$ cat src/rtl/apb_dmem_responder_pkg.sv
// Shared definitions for the APB data-memory responder: FSM phase encodings,
// default widths and the wait-state counter width.
package apb_dmem_responder_pkg;
  localparam logic [1:0] IDLE   = 2'd0;
  localparam logic [1:0] SETUP  = 2'd1;
  localparam logic [1:0] ACCESS = 2'd2;

  localparam int ADDR_W_DEF = 6;
  localparam int DATA_W_DEF = 16;
  localparam int WAIT_CNT_W = 4;
endpackage

$ cat src/rtl/apb_dmem_responder_dmem_array.sv
// DEPTH x DATA_W word storage: async reset to zero, one write port, combinational
// read port that returns zero for addresses past the implemented depth.
module apb_dmem_responder_dmem_array #(
  parameter int ADDR_W = 6,
  parameter int DATA_W = 16,
  parameter int DEPTH  = 48
) (
  input  logic              clk,
  input  logic              rst,
  input  logic              we,
  input  logic [ADDR_W-1:0] waddr,
  input  logic [DATA_W-1:0] wdata,
  input  logic [ADDR_W-1:0] raddr,
  output logic [DATA_W-1:0] rdata
);
  localparam logic [ADDR_W:0] DEPTH_C = (ADDR_W+1)'(DEPTH);

  logic [DATA_W-1:0] mem_q [DEPTH];

  always_ff @(posedge clk or posedge rst) begin
    if (rst) begin
      for (int i = 0; i < DEPTH; i++) mem_q[i] <= '0;
    end else if (we && ({1'b0, waddr} < DEPTH_C)) begin
      mem_q[waddr] <= wdata;
    end
  end

  assign rdata = ({1'b0, raddr} < DEPTH_C) ? mem_q[raddr] : '0;
endmodule

$ cat src/rtl/apb_dmem_responder.sv
// APB completer for the data-memory port with programmable wait states.
// Define DMEM_PSLVERR_EN to report out-of-range addresses on pslverr.
module apb_dmem_responder
  import apb_dmem_responder_pkg::*;
#(
  parameter int ADDR_W      = ADDR_W_DEF,
  parameter int DATA_W      = DATA_W_DEF,
  parameter int DEPTH       = 48,
  parameter int WAIT_CYCLES = 1
) (
  input  logic              clk,
  input  logic              rst,
  input  logic              psel,
  input  logic              penable,
  input  logic              pwrite,
  input  logic [ADDR_W-1:0] paddr,
  input  logic [DATA_W-1:0] pwdata,
  output logic [DATA_W-1:0] prdata,
  output logic              pready,
  output logic              pslverr
);
  localparam logic [WAIT_CNT_W-1:0] WAIT_C  = WAIT_CNT_W'(WAIT_CYCLES);
  localparam logic [ADDR_W:0]       DEPTH_C = (ADDR_W+1)'(DEPTH);

  logic [1:0]            state_q, state_d, phase;
  logic [WAIT_CNT_W-1:0] cnt_q, cnt_d;
  logic [ADDR_W-1:0]     addr_q, addr_d;
  logic                  wr_q, wr_d;
  logic                  pready_q, pready_d;
  logic                  in_range, we;
  logic [DATA_W-1:0]     rdata;

  assign in_range = ({1'b0, addr_q} < DEPTH_C);

  // The SETUP phase is the bus cycle in which the master presents psel without
  // penable; it is decoded from IDLE so pready can already be registered for
  // the very next cycle when no wait states are configured.
  always_comb begin
    phase = state_q;
    if (state_q == IDLE && psel && !penable) phase = SETUP;
  end

  always_comb begin
    state_d  = state_q;
    cnt_d    = cnt_q;
    addr_d   = addr_q;
    wr_d     = wr_q;
    pready_d = 1'b0;
    we       = 1'b0;
    case (phase)
      SETUP: begin
        state_d  = ACCESS;
        addr_d   = paddr;
        wr_d     = pwrite;
        cnt_d    = '0;
        pready_d = (WAIT_C == '0);
      end
      ACCESS: begin
        if (!(psel && penable)) begin
          state_d = IDLE;
        end else if (pready_q) begin
          we      = wr_q && in_range;
          state_d = IDLE;
        end else begin
          cnt_d    = cnt_q + 1'b1;
          pready_d = ((cnt_q + 1'b1) == WAIT_C);
        end
      end
      default: state_d = IDLE;
    endcase
  end

  always_ff @(posedge clk or posedge rst) begin
    if (rst) begin
      state_q  <= IDLE;
      cnt_q    <= '0;
      addr_q   <= '0;
      wr_q     <= 1'b0;
      pready_q <= 1'b0;
    end else begin
      state_q  <= state_d;
      cnt_q    <= cnt_d;
      addr_q   <= addr_d;
      wr_q     <= wr_d;
      pready_q <= pready_d;
    end
  end

  apb_dmem_responder_dmem_array #(
    .ADDR_W(ADDR_W),
    .DATA_W(DATA_W),
    .DEPTH (DEPTH)
  ) u_array (
    .clk  (clk),
    .rst  (rst),
    .we   (we),
    .waddr(addr_q),
    .wdata(pwdata),
    .raddr(addr_q),
    .rdata(rdata)
  );

  assign pready = pready_q;
  assign prdata = (pready_q && !wr_q && in_range) ? rdata : '0;

`ifdef DMEM_PSLVERR_EN
  logic pslverr_q;

  always_ff @(posedge clk or posedge rst) begin
    if (rst) pslverr_q <= 1'b0;
    else     pslverr_q <= pready_d && !({1'b0, addr_d} < DEPTH_C);
  end

  assign pslverr = pslverr_q;
`else
  assign pslverr = 1'b0;
`endif
endmodule

$ cat config.mk
export PLATFORM = asap7
export DESIGN_NAME = apb_dmem_responder
export DESIGN_NICKNAME = d
export VERILOG_FILES = /design/src/rtl/apb_dmem_responder_pkg.sv /design/src/rtl/apb_dmem_responder_dmem_array.sv /design/src/rtl/apb_dmem_responder.sv
export SDC_FILE = /design/constraint.sdc
export NUM_CORES = 1
export LEC_CHECK = 0
export ABC_AREA = 1
export BUFFER_PORTS_ARGS = -buffer_cell BUFx2_ASAP7_75t_R
export CAP_MARGIN = 5
export CORE_ASPECT_RATIO = 0.5
export CORE_MARGIN = 3
export CORE_UTILIZATION = 55
export CORNER = WC
export DETAILED_ROUTE_END_ITERATION = 16
export PLACE_DENSITY = 0.75
export REMOVE_ABC_BUFFERS = 1
export SYNTH_ARGS = -nofsm -noshare
export SYNTH_HDL_FRONTEND = slang
export SYNTH_SLANG_ARGS = --single-unit
export TNS_END_PERCENT = 100
$ cat constraint.sdc
# times in ps, capacitances in fF
create_clock -name clk -period 6680 [get_ports clk]
set_clock_uncertainty 20 [all_clocks]
set_input_delay 1336 -clock clk [delete_from_list [all_inputs] [get_ports clk]]
set_output_delay 1336 -clock clk [all_outputs]
set_load 0.5 [all_outputs]
==> flow_metrics.tcl <==
set metrics [dict create \
    status "completed" \
    hold_class "reg -> reg" \
    synth_top_area_share_pct 43.0 \
    fp.dieH_um 31.0 \
    clk_latency_ps 121 \
    fin_crit_ps 2319 \
    hold_viol_final 0 \
    dpl-instance-area_um2 698 \
    fillCellCount 6088 \
    setup_viol_count_final 0 \
    die_w_um 56.0 \
    synth_most_common_cell "NAND2x1" \
    p_sw_w 0.0000795 \
    synth_flop_cell "DFFASRHQNx1" \
    dieArea_um2 1740 \
    core-area_um2 1230 \
    end_kind "output pin" \
    num-nets-final 5474 \
    grt_max_degree 103 \
    synth_top_area_cell "DFFASRHQNx1" \
    holdBufCountCts 0 \
    finalSetupTns_ps 0 \
    postCtsSetupBuffers 0 \
    path_clk_slew_ps 24 \
    clock_sink_count 781 \
    synth_seq_cells 781 \
    drive_gt1_share_pct 8.73 \
    synth.distinct_cells 34 \
    ys_top_cells_by_count "NAND2x1 (1,047), DFFASRHQNx1 (781), OAI21x1 (651), INVx1 (648), NOR2x1 (342)" \
    drt-m2-wl_um 5520 \
    maxSlewViolCount 0 \
    grt_pass1_vias 39261 \
    io_buffers 43 \
    diodes 0 \
    rsz0062_at_grt "no" \
    totalPowerFinal_w 0.000220 \
    row_count 91 \
    syn-cell-area_um2 688 \
    cts_root_buf "BUFx16f" \
    synth.area.top_cells "DFFASRHQNx1 (43%), NAND2x1 (13%), OAI21x1 (11%), AOI21x1 (4.7%), NOR2x1 (4.3%)" \
    pwr-share-seq_pct 30.9 \
    finalCritPeriodShare_pct 34.7 \
    drc 0 \
    drt-initial-drc-count 1081 \
    synth-async-reset-ratio_pct 100 \
    clock_path_buffers 3 \
    p_comb_share_pct 26.9 \
    p_int_w 0.000133 \
    worstPathRequired_ps 5324 \
    synthCells 4902 \
    crit_arrival_ps 963 \
    place_congestion 0.594 \
    worstMarginPinSlew_ps 292 \
    seq_area_frac_synth_pct 43.0 \
    finalInstanceArea_um2 720 \
    drt_wl_total_um 15900 \
    grt_pass1_wl_um 23600 \
    p_leak_nw 7530 \
    dr.pass1.iters 4 \
    ant_nets 0 \
    ir_drop_mv 0.299 \
    top_layer "M6" \
    cts_tree "built" \
    critPathMaxFanout 102 \
    yosysWarnings 1 \
    syn_area_per_cell_um2 0.140 \
    hpwl_um 10200 \
    num_io_pins 45 \
    start_util_pct 56.1 \
    wl_m3_um 7700 \
    cts-resized-gates 0 \
    viasPerCell 7.88 \
    area_delta_synth_final_pct 4.61 \
    pwr-share-clk_pct 42.2 \
    cts_buffers 40 \
    dr_wl_m4_um 2440 \
    htree_num_levels 2 \
    wire_per_inst_um 2.79 \
    switching_share_pct 36.1 \
    num_vias 44971 \
    track_usage_pct 10.7 \
    drv_cap 0 \
    fmax_mhz 431 \
    crit_type "reg -> out" \
    max_slew_margin_pct 8.76 \
    cp-start-kind "flip-flop" \
    powerDensity_nw_per_um2 306 \
    gr-total-overflow 0 \
    final_util_pct 58.7 \
]
logic make-up after synthesis:
family	share of synthesized area [%]
flops	43.0
other cells	0.0127
buf+inv	10.7
compound gates	21.1
simple gates	25.2
xor+xnor	0.0233
stage by stage:
| step | hold WS [ps] | std cells | setup WS, ps |
|---|---|---|---|
| after global routing | 65.5 | 5704 | 4329 |
| after global placement | 61.9 | 5633 | 4510 |
| final | 61.9 | 5704 | 4361 |
| after CTS | 63.3 | 5704 | 4363 |
| after detailed placement | 63.3 | 5633 | 4503 |
| after floorplan | 59.6 | 5242 | -817 |
metal layers:
layer	track usage, %	vias to the layer above
M1	-	15564
M2	26.3	25846
M3	21.6	3366
M4	3.10	187
M5	1.09	8
M6	0	0
M7	0	-
flip-flops by register name, indices dropped and copies added (netlist names):
register       count
addr_q             6
wr_q               1
cnt_q              4
u_array.mem_q    768
state_q            1
pready             1
final cells by class:
cell class	instances	area, um^2	share of cell area (%)
tap	228	6.65	0.924
sequential	781	296	41.1
inverter	654	29.5	4.09
timing repair buffer	163	13.4	1.86
tie	782	34.2	4.75
clock buffer	58	20.2	2.80
multi-input combinational	3025	319	44.2
clock inverter	13	1.43	0.198
layout by cell type (no fill, tap or decap), types with 118 or more instances in the layout:
master,instances
AND2x2,141
NAND3x1,121
AOI211x1,118
TIEHIx1,781
BUFx2,125
AO21x1,133
AOI21x1,279
INVx1,628
DFFASRHQNx1,781
NAND2x1,1047
NOR2x1,342
OAI21x1,651
power by group through the flow:
| stage | Sequential (W) | Clock, W | Combinational (W) |
|---|---|---|---|
| 2_1_floorplan | 0.0000759 | 0 | 0.0000628 |
| 3_3_place_gp | 0.0000697 | 0 | 0.0000583 |
| 3_5_place_dp | 0.0000697 | 0 | 0.0000584 |
| 4_1_cts | 0.0000681 | 0.0000929 | 0.0000585 |
| 5_1_grt | 0.0000680 | 0.0000962 | 0.0000613 |
| 6_report | 0.0000681 | 0.0000929 | 0.0000592 |
critical path, stage by stage (launching register included):
cell and delay (ps):
DFFASRHQNx1 149, INVx11 109, BUFx5 145, BUFx3 136, NAND2x1 36, NAND3x1 36
OAI21x1 27, NOR3x1 43, NOR2x1 37, NOR2x1 23, AOI21x1 17, BUFx2 41
worst paths after layout:
kind                                         start                 end  slack (ps)  cells after the start
worst max-delay path                     addr_q[0]          prdata[14]        4361                     11
max in group asynchronous                      rst  u_array.mem_q[226]        4829                      5
worst min-delay path            u_array.mem_q[126]  u_array.mem_q[126]          62                      1
worst min register to register  u_array.mem_q[126]  u_array.mem_q[126]          62                      1
min in group asynchronous                      rst  u_array.mem_q[598]        1249                      2
worst max register to register           addr_q[2]   u_array.mem_q[39]        5702                      8
No activity file was read; power rests on OpenSTA's default activity.
